This design was run with a modified .lib file in place of the original IHP SG13G2 PDK's. Gate delays, capacitances and power were changed (see the excerpt below), so these are not the results of the original IHP SG13G2. The PDK's .lef, .gds and wire RC files are unchanged.

--- src/rtl/risc_trace_buffer.sv ---
// rtl/risc_trace_buffer.sv - retire-trace capture buffer with cycle stamping, halt freeze and pop port
// Stores {cycle, pc, inst} per retired instruction in a circular register array.
module risc_trace_buffer #(
  parameter  int DATA_W  = 32,
  parameter  int DEPTH   = 16,
  parameter  int CYCLE_W = 32,
  parameter  int MODE    = 0,
  localparam int CNT_W   = $clog2(DEPTH + 1)
) (
  input  logic               clk_i,
  input  logic               rst_i,
  input  logic               en_i,
  input  logic               clear_i,
  input  logic               ret_valid_i,
  input  logic [DATA_W-1:0]  ret_inst_i,
  input  logic [DATA_W-1:0]  ret_pc_i,
  input  logic               halt_i,
  input  logic               rd_req_i,
  output logic               rd_valid_o,
  output logic [DATA_W-1:0]  rd_inst_o,
  output logic [DATA_W-1:0]  rd_pc_o,
  output logic [CYCLE_W-1:0] rd_cycle_o,
  output logic [CNT_W-1:0]   count_o,
  output logic               empty_o,
  output logic               full_o,
  output logic               overflow_o,
  output logic               halted_o,
  output logic [CYCLE_W-1:0] cycle_cnt_o
);

  localparam int  AW      = $clog2(DEPTH);
  localparam int  ENTRY_W = CYCLE_W + 2 * DATA_W;
  localparam bit  WRAP    = (MODE == 0);

  logic [ENTRY_W-1:0] mem_q [DEPTH];

  logic [AW-1:0]      wr_ptr_q, wr_ptr_d;
  logic [AW-1:0]      rd_ptr_q, rd_ptr_d;
  logic [CNT_W-1:0]   count_q, count_d;
  logic [CYCLE_W-1:0] cycle_q, cycle_d;
  logic               halted_q, halted_d;
  logic               overflow_q, overflow_d;
  logic               rd_valid_q, rd_valid_d;
  logic [DATA_W-1:0]  rd_inst_q, rd_inst_d;
  logic [DATA_W-1:0]  rd_pc_q, rd_pc_d;
  logic [CYCLE_W-1:0] rd_cycle_q, rd_cycle_d;

  logic active, wr_req, pop, is_full, write, overwrite, drop;
  logic [ENTRY_W-1:0] head;

  assign active    = en_i & ~halted_q & ~clear_i;
  assign wr_req    = active & ret_valid_i;
  assign pop       = rd_req_i & (count_q != '0) & ~clear_i;
  assign is_full   = (count_q == CNT_W'(DEPTH));
  // A full buffer without a simultaneous pop either replaces its oldest entry or refuses the new one.
  assign write     = wr_req & (~is_full | pop | WRAP);
  assign overwrite = write & is_full & ~pop;
  assign drop      = wr_req & is_full & ~pop;
  assign head      = mem_q[rd_ptr_q];

  always_comb begin
    wr_ptr_d   = wr_ptr_q;
    rd_ptr_d   = rd_ptr_q;
    count_d    = count_q;
    cycle_d    = cycle_q;
    halted_d   = halted_q;
    overflow_d = overflow_q;
    rd_valid_d = 1'b0;
    rd_inst_d  = rd_inst_q;
    rd_pc_d    = rd_pc_q;
    rd_cycle_d = rd_cycle_q;
    if (clear_i) begin
      wr_ptr_d   = '0;
      rd_ptr_d   = '0;
      count_d    = '0;
      cycle_d    = '0;
      halted_d   = 1'b0;
      overflow_d = 1'b0;
      rd_inst_d  = '0;
      rd_pc_d    = '0;
      rd_cycle_d = '0;
    end else begin
      if (write) wr_ptr_d = wr_ptr_q + AW'(1);
      if (pop || overwrite) rd_ptr_d = rd_ptr_q + AW'(1);
      count_d = count_q + CNT_W'(write & ~overwrite) - CNT_W'(pop);
      if (active && cycle_q != {CYCLE_W{1'b1}}) cycle_d = cycle_q + CYCLE_W'(1);
      halted_d   = halted_q | halt_i;
      overflow_d = overflow_q | drop;
      if (pop) begin
        rd_valid_d = 1'b1;
        {rd_cycle_d, rd_pc_d, rd_inst_d} = head;
      end
    end
  end

  always_ff @(posedge clk_i or posedge rst_i) begin
    if (rst_i) begin
      wr_ptr_q   <= '0;
      rd_ptr_q   <= '0;
      count_q    <= '0;
      cycle_q    <= '0;
      halted_q   <= 1'b0;
      overflow_q <= 1'b0;
      rd_valid_q <= 1'b0;
      rd_inst_q  <= '0;
      rd_pc_q    <= '0;
      rd_cycle_q <= '0;
    end else begin
      wr_ptr_q   <= wr_ptr_d;
      rd_ptr_q   <= rd_ptr_d;
      count_q    <= count_d;
      cycle_q    <= cycle_d;
      halted_q   <= halted_d;
      overflow_q <= overflow_d;
      rd_valid_q <= rd_valid_d;
      rd_inst_q  <= rd_inst_d;
      rd_pc_q    <= rd_pc_d;
      rd_cycle_q <= rd_cycle_d;
    end
  end

  // Contents need no reset: count gates every read, so stale slots are never exposed.
  always_ff @(posedge clk_i) begin
    if (write) mem_q[wr_ptr_q] <= {cycle_q, ret_pc_i, ret_inst_i};
  end

  assign rd_valid_o  = rd_valid_q;
  assign rd_inst_o   = rd_inst_q;
  assign rd_pc_o     = rd_pc_q;
  assign rd_cycle_o  = rd_cycle_q;
  assign count_o     = count_q;
  assign empty_o     = (count_q == '0);
  assign full_o      = is_full;
  assign overflow_o  = overflow_q;
  assign halted_o    = halted_q;
  assign cycle_cnt_o = cycle_q;

endmodule

--- config.mk ---
export PLATFORM = ihp-sg13g2
export DESIGN_NAME = risc_trace_buffer
export DESIGN_NICKNAME = d
export VERILOG_FILES = /design/src/rtl/risc_trace_buffer.sv
export SDC_FILE = /design/constraint.sdc
export NUM_CORES = 2
export LEC_CHECK = 0
export ABC_AREA = 1
export BUFFER_PORTS_ARGS = -buffer_cell sg13g2_buf_4
export CORE_MARGIN = 25
export CORE_UTILIZATION = 55
export CTS_CLUSTER_SIZE = 5
export DETAILED_ROUTE_END_ITERATION = 8
export LIB_FILES = /design/modified/sg13g2_stdcell_typ_1p20V_25C.lib
export PLACE_DENSITY = 0.83
export RECOVER_POWER = 50
export SYNTH_ARGS = -nofsm -noshare
export SYNTH_HDL_FRONTEND = slang
export SYNTH_SLANG_ARGS = --single-unit
--- constraint.sdc ---
create_clock -name clk_i -period 1.4 [get_ports clk_i]
set_clock_uncertainty 0.05 [all_clocks]
set_input_delay 0.14 -clock clk_i [delete_from_list [all_inputs] [get_ports clk_i]]
set_output_delay 0.14 -clock clk_i [all_outputs]
set_load 0.01 [all_outputs]
--- ihp-sg13g2_excerpts/config.mk ---
# Excerpt of ihp-sg13g2/config.mk
# The design's config.mk overrides what is set with ?=.
export DONT_USE_CELLS += \
sg13g2_lgcp_1 \
sg13g2_sighold \
sg13g2_slgcp_1 \
sg13g2_dfrbp_2
export IO_PLACER_V ?= Metal2
export IO_PLACER_H ?= Metal3
export CORE_MARGIN ?= 17.5
export PLACE_DENSITY ?= 0.65
export MIN_ROUTING_LAYER    ?= Metal2
export MAX_ROUTING_LAYER    ?= Metal5
--- ihp-sg13g2_excerpts/tech.lef ---
# Excerpt of ihp-sg13g2/lef/sg13g2_tech.lef
LAYER Metal2
  TYPE ROUTING ;
  DIRECTION VERTICAL ;
  PITCH 0.48 ;
  WIDTH 0.20 ;
END Metal2
LAYER Metal3
  TYPE ROUTING ;
  DIRECTION HORIZONTAL ;
  PITCH 0.42 ;
  WIDTH 0.20 ;
END Metal3
LAYER Metal4
  TYPE ROUTING ;
  DIRECTION VERTICAL ;
  PITCH 0.48 ;
  WIDTH 0.20 ;
END Metal4
LAYER Metal5
  TYPE ROUTING ;
  DIRECTION HORIZONTAL ;
  PITCH 0.42 ;
  WIDTH 0.20 ;
END Metal5
# Excerpt of ihp-sg13g2/lef/sg13g2_stdcell.lef
SITE CoreSite
  CLASS CORE ;
  SIZE 0.48 BY 3.78 ;
END CoreSite
--- ihp-sg13g2_excerpts/setRC.tcl ---
# Excerpt of ihp-sg13g2/setRC.tcl
# kohm/um and pF/um, for estimates until the routed wires are extracted.
set_layer_rc -layer Metal2 -resistance 2.53519E-03 -capacitance 1.69121E-04
set_layer_rc -layer Metal3 -resistance 1.54329E-03 -capacitance 1.82832E-04
set_layer_rc -layer Metal4 -resistance 6.31424E-04 -capacitance 1.66454E-04
set_layer_rc -layer Metal5 -resistance 6.84051E-04 -capacitance 8.57431E-05
set_wire_rc -signal -resistance 2.07259E-03 -capacitance 1.73072E-04
set_wire_rc -clock -resistance 2.48603E-03 -capacitance 1.44812E-04
--- ihp-sg13g2_excerpts/modified/cells.lib ---
/* Modified .lib (not the original IHP SG13G2 values) */
/* An excerpt, not the whole library; the values are the modified ones that the flow read. It holds,
   for a selection of cell families, the type with the most total area after synthesis. Some cells
   of the worst setup path after synthesis are included. Delay tables are given for some arcs of
   that path, cut to the rows and columns near its slews and loads. The other tables are samples,
   cut to their first index points. Everything else is left out. */
/* /design/modified/sg13g2_stdcell_typ_1p20V_25C.lib (modified) */
library (sg13g2_stdcell_typ_1p20V_25C) {
  delay_model : table_lookup;
  capacitive_load_unit (1,pf);
  leakage_power_unit : "1pW";
  time_unit : "1ns";
  voltage_unit : "1V";
  nom_voltage : 1.2;
  power_lut_template (POWER_7x7ds1) {
    variable_1 : input_transition_time;
    variable_2 : total_output_net_capacitance;
  }
  lu_table_template (TIMING_DELAY_7x7ds1) {
    variable_1 : input_net_transition;
    variable_2 : total_output_net_capacitance;
  }
  power_lut_template (passive_POWER_7x1ds1) {
    variable_1 : input_transition_time;
  }
  cell (sg13g2_a21oi_1) {
    area : 9.072;
    cell_leakage_power : 78.9891;
    pin (Y) {
      direction : "output";
      function : "!((A1*A2)+B1)";
      max_capacitance : 0.3;
      timing () {
        related_pin : "A1";
        timing_sense : negative_unate;
        timing_type : combinational;
        cell_rise (TIMING_DELAY_7x7ds1) {
          index_1 ("0.0186, 0.0966, 0.174");
          index_2 ("0.001, 0.0234");
          values ( \
            "0.0361209, 0.137601", \
            "0.0559388, 0.162595", \
            "0.0667872, 0.183608" \
          );
        }
      }
      internal_power () {
        related_pin : "B1";
        rise_power (POWER_7x7ds1) {
          index_1 ("0.0186, 0.0966");
          index_2 ("0.001, 0.0234, 0.039");
          values ( \
            "0.00160949, 0.00193062, 0.00190099", \
            "0.00156683, 0.00175201, 0.00178648" \
          );
        }
      }
    }
    pin (A1) {
      direction : "input";
      capacitance : 0.0030742;
    }
    pin (A2) {
      direction : "input";
      capacitance : 0.00311048;
    }
    pin (B1) {
      direction : "input";
      capacitance : 0.00293586;
    }
  }
  cell (sg13g2_and3_1) {
    area : 12.7008;
    cell_leakage_power : 104.13;
    pin (X) {
      direction : "output";
      function : "(A*B*C)";
      max_capacitance : 0.3;
      timing () {
        related_pin : "A";
        timing_sense : positive_unate;
        timing_type : combinational;
        cell_rise (TIMING_DELAY_7x7ds1) {
          index_1 ("0.0186, 0.0966, 0.174");
          index_2 ("0.001, 0.0234");
          values ( \
            "0.0827084, 0.152267", \
            "0.111964, 0.181993", \
            "0.133261, 0.204702" \
          );
        }
      }
    }
    pin (A) {
      direction : "input";
      capacitance : 0.00251036;
    }
    pin (B) {
      direction : "input";
      capacitance : 0.00248927;
    }
    pin (C) {
      direction : "input";
      capacitance : 0.00249726;
    }
  }
  cell (sg13g2_buf_1) {
    area : 7.2576;
    cell_leakage_power : 88.2536;
    pin (X) {
      direction : "output";
      function : "A";
      max_capacitance : 0.3;
    }
    pin (A) {
      direction : "input";
      capacitance : 0.00183335;
    }
  }
  cell (sg13g2_buf_8) {
    area : 23.5872;
    pin (X) {
      direction : "output";
      function : "A";
      max_capacitance : 2.4;
      timing () {
        related_pin : "A";
        timing_sense : positive_unate;
        timing_type : combinational;
        cell_rise (TIMING_DELAY_7x7ds1) {
          index_1 ("0.0186, 0.0966, 0.174");
          index_2 ("0.001, 0.1872");
          values ( \
            "0.0368745, 0.0849493", \
            "0.0618278, 0.110679", \
            "0.0780622, 0.128209" \
          );
        }
      }
    }
    pin (A) {
      direction : "input";
      capacitance : 0.00693828;
    }
  }
  cell (sg13g2_dfrbpq_1) {
    area : 48.9888;
    cell_leakage_power : 398.202;
    pin (Q) {
      direction : "output";
      function : "IQ";
      max_capacitance : 0.3;
      timing () {
        related_pin : "CLK";
        timing_sense : non_unate;
        timing_type : rising_edge;
        cell_rise (TIMING_DELAY_7x7ds1) {
          index_1 ("0.0186, 0.0966");
          index_2 ("0.001, 0.0234");
          values ( \
            "0.135991, 0.192754", \
            "0.168678, 0.225941" \
          );
        }
      }
    }
    pin (CLK) {
      direction : "input";
      capacitance : 0.00232653;
      internal_power () {
        rise_power (passive_POWER_7x1ds1) {
          index_1 ("0.0186, 0.0966");
          values ( \
            "0.00629668, 0.00607648" \
          );
        }
      }
    }
    pin (D) {
      direction : "input";
      capacitance : 0.00119248;
    }
    pin (RESET_B) {
      direction : "input";
      capacitance : 0.00427279;
    }
    ff (IQ,IQN) {
      clear : "RESET_B'";
      clocked_on : "CLK";
      next_state : "D";
    }
  }
  cell (sg13g2_inv_1) {
    area : 5.4432;
    cell_leakage_power : 86.3144;
    pin (Y) {
      direction : "output";
      function : "!(A)";
      max_capacitance : 0.3;
    }
    pin (A) {
      direction : "input";
      capacitance : 0.00324022;
    }
  }
  cell (sg13g2_inv_4) {
    area : 10.8864;
    pin (Y) {
      direction : "output";
      function : "!(A)";
      max_capacitance : 1.2;
      timing () {
        related_pin : "A";
        timing_sense : negative_unate;
        timing_type : combinational;
        cell_fall (TIMING_DELAY_7x7ds1) {
          index_1 ("0.0186, 0.0966, 0.174");
          index_2 ("0.001, 0.0936");
          values ( \
            "0.00796965, 0.035336", \
            "0.0156703, 0.0576617", \
            "0.0195676, 0.0742972" \
          );
        }
      }
    }
    pin (A) {
      direction : "input";
      capacitance : 0.0126798;
    }
  }
  cell (sg13g2_nand2_1) {
    area : 7.2576;
    cell_leakage_power : 57.6844;
    pin (Y) {
      direction : "output";
      function : "!(A*B)";
      max_capacitance : 0.3;
    }
    pin (A) {
      direction : "input";
      capacitance : 0.00256848;
    }
    pin (B) {
      direction : "input";
      capacitance : 0.00265053;
    }
  }
  cell (sg13g2_nand2_2) {
    area : 10.8864;
    pin (Y) {
      direction : "output";
      function : "!(A*B)";
      max_capacitance : 0.6;
      timing () {
        related_pin : "A";
        timing_sense : negative_unate;
        timing_type : combinational;
        cell_fall (TIMING_DELAY_7x7ds1) {
          index_1 ("0.0186, 0.0966");
          index_2 ("0.001, 0.0468");
          values ( \
            "0.0185985, 0.0860863", \
            "0.032605, 0.113823" \
          );
        }
      }
    }
    pin (A) {
      direction : "input";
      capacitance : 0.00497654;
    }
    pin (B) {
      direction : "input";
      capacitance : 0.00508469;
    }
  }
  cell (sg13g2_nor2_1) {
    area : 7.2576;
    cell_leakage_power : 57.2172;
    pin (Y) {
      direction : "output";
      function : "!(A+B)";
      max_capacitance : 0.3;
      internal_power () {
        related_pin : "B";
        rise_power (POWER_7x7ds1) {
          index_1 ("0.0186, 0.0966");
          index_2 ("0.001, 0.0234, 0.039");
          values ( \
            "0.00214703, 0.00254861, 0.00255102", \
            "0.00206685, 0.00230515, 0.00233929" \
          );
        }
      }
    }
    pin (A) {
      direction : "input";
      capacitance : 0.00237173;
    }
    pin (B) {
      direction : "input";
      capacitance : 0.00227687;
    }
  }
  cell (sg13g2_nor4_2) {
    area : 21.7728;
    pin (Y) {
      direction : "output";
      function : "!(A+B+C+D)";
      max_capacitance : 0.6;
      timing () {
        related_pin : "D";
        timing_sense : negative_unate;
        timing_type : combinational;
        cell_rise (TIMING_DELAY_7x7ds1) {
          index_1 ("0.0186, 0.0966");
          index_2 ("0.001, 0.0468");
          values ( \
            "0.0311329, 0.169957", \
            "0.0432686, 0.182765" \
          );
        }
      }
    }
    pin (A) {
      direction : "input";
      capacitance : 0.00449193;
    }
    pin (B) {
      direction : "input";
      capacitance : 0.00445938;
    }
    pin (C) {
      direction : "input";
      capacitance : 0.00442421;
    }
    pin (D) {
      direction : "input";
      capacitance : 0.0043165;
    }
  }
  cell (sg13g2_o21ai_1) {
    area : 9.072;
    cell_leakage_power : 170.964;
    pin (Y) {
      direction : "output";
      function : "!((A1+A2)*B1)";
      max_capacitance : 0.3;
      timing () {
        related_pin : "A1";
        timing_sense : negative_unate;
        timing_type : combinational;
        cell_rise (TIMING_DELAY_7x7ds1) {
          index_1 ("0.0186, 0.0966");
          index_2 ("0.001, 0.0234, 0.039");
          values ( \
            "0.05481, 0.183374, 0.271407", \
            "0.0781856, 0.209946, 0.298211" \
          );
        }
      }
    }
    pin (A1) {
      direction : "input";
      capacitance : 0.0028321;
    }
    pin (A2) {
      direction : "input";
      capacitance : 0.0028061;
    }
    pin (B1) {
      direction : "input";
      capacitance : 0.00269609;
    }
  }
  cell (sg13g2_tiehi) {
    area : 7.2576;
    cell_leakage_power : 51.0982;
    pin (L_HI) {
      direction : "output";
      function : "1";
    }
  }
  cell (sg13g2_xnor2_1) {
    area : 14.5152;
    cell_leakage_power : 153.866;
    pin (Y) {
      direction : "output";
      function : "!(A^B)";
      max_capacitance : 0.3;
      timing () {
        related_pin : "A";
        timing_sense : non_unate;
        timing_type : combinational;
        cell_rise (TIMING_DELAY_7x7ds1) {
          index_1 ("0.0186, 0.0966, 0.174");
          index_2 ("0.001, 0.0234, 0.039");
          values ( \
            "0.0364454, 0.124898, 0.185152", \
            "0.0548983, 0.146451, 0.206949", \
            "0.0663616, 0.165066, 0.226087" \
          );
        }
      }
    }
    pin (A) {
      direction : "input";
      capacitance : 0.0053407;
    }
    pin (B) {
      direction : "input";
      capacitance : 0.00483389;
    }
  }
}
# results with the modified .lib
=== Use of the excerpt's cells after synthesis ===
{| class="wikitable"
|+ Cells by type
! cell !! number !! area of all instances (um^2)
|-
| dfrbpq_1 || 1680 || 82301.2
|-
| nor2_1 || 2649 || 19225.4
|-
| a21oi_1 || 2082 || 18887.9
|-
| buf_1 || 826 || 5994.8
|-
| o21ai_1 || 327 || 2966.5
|-
| inv_1 || 463 || 2520.2
|-
| nand2_1 || 88 || 638.7
|-
| nor4_2 || 6 || 130.6
|-
| buf_8 || 5 || 117.9
|-
| nand2_2 || 4 || 43.5
|-
| inv_4 || 3 || 32.7
|-
| xnor2_1 || 1 || 14.5
|-
| and3_1 || 1 || 12.7
|-
| tiehi || 1 || 7.3
|-
| types not in the excerpt (14) || 897 || 8884.8
|-
| total || 9033 || 141778.7
|}

=== Cell delays on the worst setup path before layout ===
OpenSTA, ideal clock, no wires.

* Path kind: reg-to-reg
* Launch clock arrival: 0.0000 ns

{| class="wikitable"
|+ Arc by arc
! cell !! arc !! transitions !! input slew (ns) !! fanout !! output load (pF) !! arc delay (ns) !! arrival at the output (ns)
|-
| dfrbpq_1 || CLK to Q || rise to rise || 0.0000 || 2 || 0.0131 || 0.1589 || 0.1589
|-
| buf_4 || A to X || rise to rise || 0.0554 || 3 || 0.0176 || 0.0688 || 0.2276
|-
| inv_4 || A to Y || rise to fall || 0.0239 || 10 || 0.0297 || 0.0173 || 0.2449
|-
| nor4_2 || A to Y || fall to rise || 0.0144 || 4 || 0.0099 || 0.0816 || 0.3265
|-
| nand3_1 || A to Y || rise to fall || 0.0719 || 1 || 0.0029 || 0.0492 || 0.3757
|-
| buf_4 || A to X || fall to fall || 0.0388 || 3 || 0.0096 || 0.0515 || 0.4272
|-
| nor4_2 || D to Y || fall to rise || 0.0154 || 4 || 0.0099 || 0.0575 || 0.4847
|-
| nand3_1 || A to Y || rise to fall || 0.0727 || 1 || 0.0029 || 0.0493 || 0.5341
|-
| buf_4 || A to X || fall to fall || 0.0389 || 4 || 0.0118 || 0.0526 || 0.5866
|-
| nor4_2 || D to Y || fall to rise || 0.0164 || 3 || 0.0097 || 0.0573 || 0.6439
|-
| nand2_2 || A to Y || rise to fall || 0.0722 || 4 || 0.0118 || 0.0463 || 0.6902
|-
| nor4_2 || D to Y || fall to rise || 0.0373 || 3 || 0.0097 || 0.0606 || 0.7508
|-
| nand2_2 || A to Y || rise to fall || 0.0722 || 3 || 0.0096 || 0.0426 || 0.7934
|-
| nor4_2 || D to Y || fall to rise || 0.0333 || 1 || 0.0070 || 0.0518 || 0.8452
|-
| buf_8 || A to X || rise to rise || 0.0613 || 5 || 0.0154 || 0.0543 || 0.8995
|-
| nand2_2 || A to Y || rise to fall || 0.0154 || 4 || 0.0118 || 0.0338 || 0.9333
|-
| nor4_2 || D to Y || fall to rise || 0.0319 || 1 || 0.0070 || 0.0516 || 0.9848
|-
| buf_8 || A to X || rise to rise || 0.0615 || 8 || 0.0207 || 0.0557 || 1.0406
|-
| nor2_2 || B to Y || rise to fall || 0.0170 || 1 || 0.0136 || 0.0174 || 1.0580
|-
| buf_16 || A to X || fall to fall || 0.0173 || 10 || 0.0254 || 0.0441 || 1.1021
|-
| nor2_2 || B to Y || fall to rise || 0.0137 || 1 || 0.0070 || 0.0240 || 1.1261
|-
| buf_8 || A to X || rise to rise || 0.0240 || 7 || 0.0398 || 0.0486 || 1.1747
|-
| buf_16 || A to X || rise to rise || 0.0220 || 10 || 0.0450 || 0.0438 || 1.2185
|-
| nor2b_2 || A to Y || rise to fall || 0.0167 || 1 || 0.0043 || 0.0118 || 1.2302
|-
| nor2_2 || B to Y || fall to rise || 0.0124 || 1 || 0.0012 || 0.0150 || 1.2452
|}

* Arrival time: 1.2452 ns
* Data required time: 1.2518 ns
* Path slack: 0.0066 ns

# results with the modified .lib
==> run_results.csv <==
group,metric,value,unit
synthesis,synthXorXnorAreaFrac,0.000205,
power_and_ir_drop,p_per_area,626,nW/um^2
detailed_routing,firstDrtPassIters,5,
timing,hold_viol_final,0,
worst_setup_path,worst-path-buf-inv,2,
timing,setup_ws,-0.0421,ns
final_layout,n_fill_cell,10400,
placement,dpl.hpwl,251000,um
floorplan,io_pins,209,
job,max-cap-violations,0,
timing,finalMaxSlewViolations,0,
worst_setup_path,crit_path_top_delay_cell,"dfrbpq_1",
detailed_routing,routed_wl,357000,um
worst_setup_path,reg2reg_from,"cycle_cnt_o[0]",
worst_setup_path,critPathKind,"flip-flop to flip-flop",
clock_network,cts_buffer_depth,4,
floorplan,start_util,0.556,
detailed_routing,routed_via_density,6.29,
timing,setup_tns,-0.0796,ns
clock_network,tritoncts,"built",
synthesis,syn_avg_cell_area,15.7,sq um
synthesis,synthSimpleGateAreaFrac,0.193,
floorplan,coreArea,255000,sq um
global_route,grt_pass1_vias,71600,
placement,gp_congestion,0.489,
worst_setup_path,slowest_delay,0.15,ns
hold_path,hold_path_class,"primary input to flip-flop",
worst_setup_path,cp.arrival,1.56,ns
synthesis,yosysWarnings,1,
detailed_routing,initialDrtViolationCount,6087,
clock_network,numClockSinks,1680,
floorplan,die_h,558,um
synthesis,synth_cell_types,28,
synthesis,synth_mux_area_frac,0,
detailed_routing,drc,0,
floorplan,die_width,558,um
worst_setup_path,critPathTopFamily,"simple AND/OR/NAND/NOR gates",
timing,max-slew-margin-rel,0.874,
worst_setup_path,r2r_cells,18,
global_route,antenna_found_initial,0,
synthesis,ys_seq_area_frac,0.580,
worst_setup_path,worst-path-stages,18,
worst_setup_path,startpoint,"cycle_cnt_o[0]",
detailed_routing,num_vias,75000,
clock_network,clk_pin_slew,0.01,ns
synthesis,syn_area,142000,sq um
floorplan,tapCellCount,0,
final_layout,nNetsFinal,11900,
final_layout,area_delta_synth_final,28.6,%
floorplan,num_rows,133,
global_route,track_usage,0.143,
synthesis,synth-compound-area-share,0.163,
worst_setup_path,start_kind,"flip-flop",
timing,rsz0062_at_grt,"yes",
floorplan,design.die.area,311000,sq um
synthesis,ys_ff_latch,1680,
placement,pre_cts_slack,-0.0379,ns
worst_setup_path,cp-end-kind,"flip-flop",
worst_setup_path,path_max_fanout,7,
clock_network,cts.htree.levels,6,
global_route,grt_start_max_net_pins,17,
timing,max_freq,0.693,GHz
clock_network,cts_buffers,417,
clock_network,root_buffer,"buf_16",
timing,drv_fanout,2,
clock_network,insertion_delay,0.27,ns
power_and_ir_drop,p_leak,5070,nW
timing,worst_slew_pin_slew,0.316,ns
placement,port_buffers,208,
detailed_routing,wire_per_inst,29.9,um
worst_setup_path,ff2ff_setup_slack,-0.04,ns
run_status,outcome,"finished with violations",
worst_setup_path,crit_chain,"nand2_2, nor4_2, nand3_1, nor4_2, nand3_1, nor4_2, nand2_2, nor4_2, nand2_2, nor4_2, nand2_2, nor4_2, nor2_2, nor2_2, buf_1, buf_1, nor2_2, nor2_2",
synthesis,syn_inst,9033,
final_layout,drive_gt1_frac,0.0764,
global_route,grt_pass1_wl,536000,um
timing,finalSetupViolCount,3,
worst_setup_path,critical_path.endpoint,"cycle_cnt_o[24]",
detailed_routing,antenna_left,0,
run_status,violations,"max-fanout violations, negative setup slack",
timing,period_minus_slack,1.44,ns
worst_setup_path,crit_top_cell,"nor4_2",
worst_setup_path,worstPathRequired,1.52,ns
timing,fin_crit_sh,1.03,
synthesis,synth_comb_area_leader,"simple AND/OR/NAND/NOR gates",
power_and_ir_drop,peakVddDrop,8.89,mV
worst_setup_path,regToRegEndpoint,"cycle_cnt_o[24]",
global_route,grt_overflow,0,
## cell usage after synthesis (all sizes together)
master	n	area (sq um)
nor4	123	1400
tiehi	1	7.26
a21o	33	419
o21ai	327	2970
xnor2	1	14.5
xor2	1	14.5
nor2b	29	270
nor2	2689	19700
dfrbpq	1680	82300
nand2	92	682
nor3	576	5230
buf	843	6360
nand3	10	90.7
nand2b	6	54.4
a21oi	2082	18900
and3	1	12.7
inv	466	2550
a22oi	57	618
a221oi	16	232
## layout make-up
| cell class | instances | area [sq um] | area share |
|---|---|---|---|
| multi-input cells | 6043 | 50700 | 0.278 |
| clock buffers | 465 | 21100 | 0.116 |
| repair buffers | 1732 | 14500 | 0.0793 |
| inverters | 466 | 2550 | 0.0140 |
| tie cells | 1536 | 11100 | 0.0612 |
| diodes | 1 | 5.44 | 0.0000299 |
| flip-flops and latches | 1680 | 82300 | 0.452 |
## cell families (layout without fill, tap and decap cells)
| family | after synthesis | after routing |
|---|---|---|
| buffers and inverters | 1309 | 2663 |
| AND/OR/NAND/NOR | 3526 | 3526 |
| flip-flops | 1680 | 1680 |
| AO/OA/AOI/OAI | 2515 | 2515 |
| other | 1 | 1537 |
| XOR/XNOR | 2 | 2 |
## power by group
| group | total (mW) | switching, mW | internal [mW] |
|---|---|---|---|
| combinational | 24.6 | 17.5 | 7.05 |
| sequential | 43.3 | 1.89 | 41.4 |
| clock | 46.3 | 16.4 | 29.9 |
| total | 114 | 35.8 | 78.3 |
## per-layer routing
metal   wire length [um]  global-route usage  vias to the layer above
Metal5               554                   0                        -
Metal4             31200              0.0144                       67
Metal3            146000               0.211                     4120
Metal2            179000               0.363                    35300
Metal1                 -                   -                    35500
## worst min-delay path by stage
stage	start	end	slack, ns	depth (start not counted)
floorplan	mem_q[0][11]	mem_q[0][11]	0.16	2
global placement	mem_q[2][78]	mem_q[2][78]	0.17	2
detailed placement	mem_q[2][12]	mem_q[2][12]	0.17	2
CTS	ret_inst_i[31]	mem_q[3][31]	0.02	4
global route	ret_inst_i[31]	mem_q[5][31]	0.02	4
finish	ret_inst_i[31]	mem_q[3][31]	0.10	4
## cell usage in the layout, fill, tap and decap left out
master | Yosys | final
buf_4 | 6 | 100
nor4_2 | 6 | 6
nor4_1 | 117 | 117
nor3_2 | 0 | 14
nor2_1 | 2649 | 2636
a21oi_1 | 2082 | 2081
buf_2 | 3 | 254
xor2_1 | 1 | 1
tiehi | 1 | 1536
nand3_1 | 10 | 10
inv_1 | 463 | 463
a21o_1 | 33 | 33
dfrbpq_2 | 0 | 3
nand2_2 | 4 | 5
nand2_1 | 88 | 87
nor2b_2 | 2 | 3
o21ai_1 | 327 | 327
a221oi_1 | 16 | 16
nor2_2 | 40 | 53
nor2b_1 | 27 | 26
a21oi_2 | 0 | 1
buf_1 | 826 | 1303
buf_16 | 3 | 465
antennanp | 0 | 1
dlygate4sd3_1 | 0 | 69
nand2b_1 | 6 | 6
a22oi_1 | 57 | 57
buf_8 | 5 | 4
nor3_1 | 576 | 562
dfrbpq_1 | 1680 | 1677
and3_1 | 1 | 1
inv_4 | 3 | 3
dlygate4sd2_1 | 0 | 2
xnor2_1 | 1 | 1
## worst register-to-register path, stage by stage, from the launching register on
cell	delay (ns)
dfrbpq_1	0.15
nand2_2	0.05
nor4_2	0.10
nand3_1	0.08
nor4_2	0.06
nand3_1	0.09
nor4_2	0.11
nand2_2	0.06
nor4_2	0.09
nand2_2	0.05
nor4_2	0.06
nand2_2	0.05
nor4_2	0.06
nor2_2	0.03
nor2_2	0.08
buf_1	0.07
buf_1	0.05
nor2_2	0.01
nor2_2	0.03
## state kept, by name, summed over array words and instances, names as in the netlist
| signal | cells |
|---|---|
| wr_ptr_q | 4 |
| rd_cycle_o | 32 |
| mem_q | 1536 |
| overflow_o | 1 |
| count_o | 5 |
| cycle_cnt_o | 32 |
| rd_pc_o | 32 |
| halted_o | 1 |
| rd_inst_o | 32 |
| rd_ptr_q | 4 |
| rd_valid_o | 1 |
## metrics by stage
| step | hold slack (ns) | instances | cell area, sq um | utilization | power (mW) |
|---|---|---|---|---|---|
| after floorplan | 0.159 | 10600 | 153000 | - | 56.6 |
| after global placement | 0.166 | 11400 | 160000 | 0.629 | 65.7 |
| after detailed placement | 0.167 | 11400 | 160000 | 0.629 | 66.7 |
| after CTS | 0.0211 | 11900 | 183000 | 0.717 | 114 |
| after global routing | 0.0152 | 11900 | 182000 | 0.715 | 119 |
| final | 0.102 | 11900 | 182000 | 0.715 | 114 |
## what timing repair did
action | in CTS | in global routing
gates resized for setup | 8 | 56
endpoints found under the hold margin | 465 | 0
hold buffers | 69 | 0
pin swaps | 2 | 16
setup buffers | 4 | 22
setup endpoints to repair | 133 | 385
No activity file was read; power rests on OpenSTA's default activity.
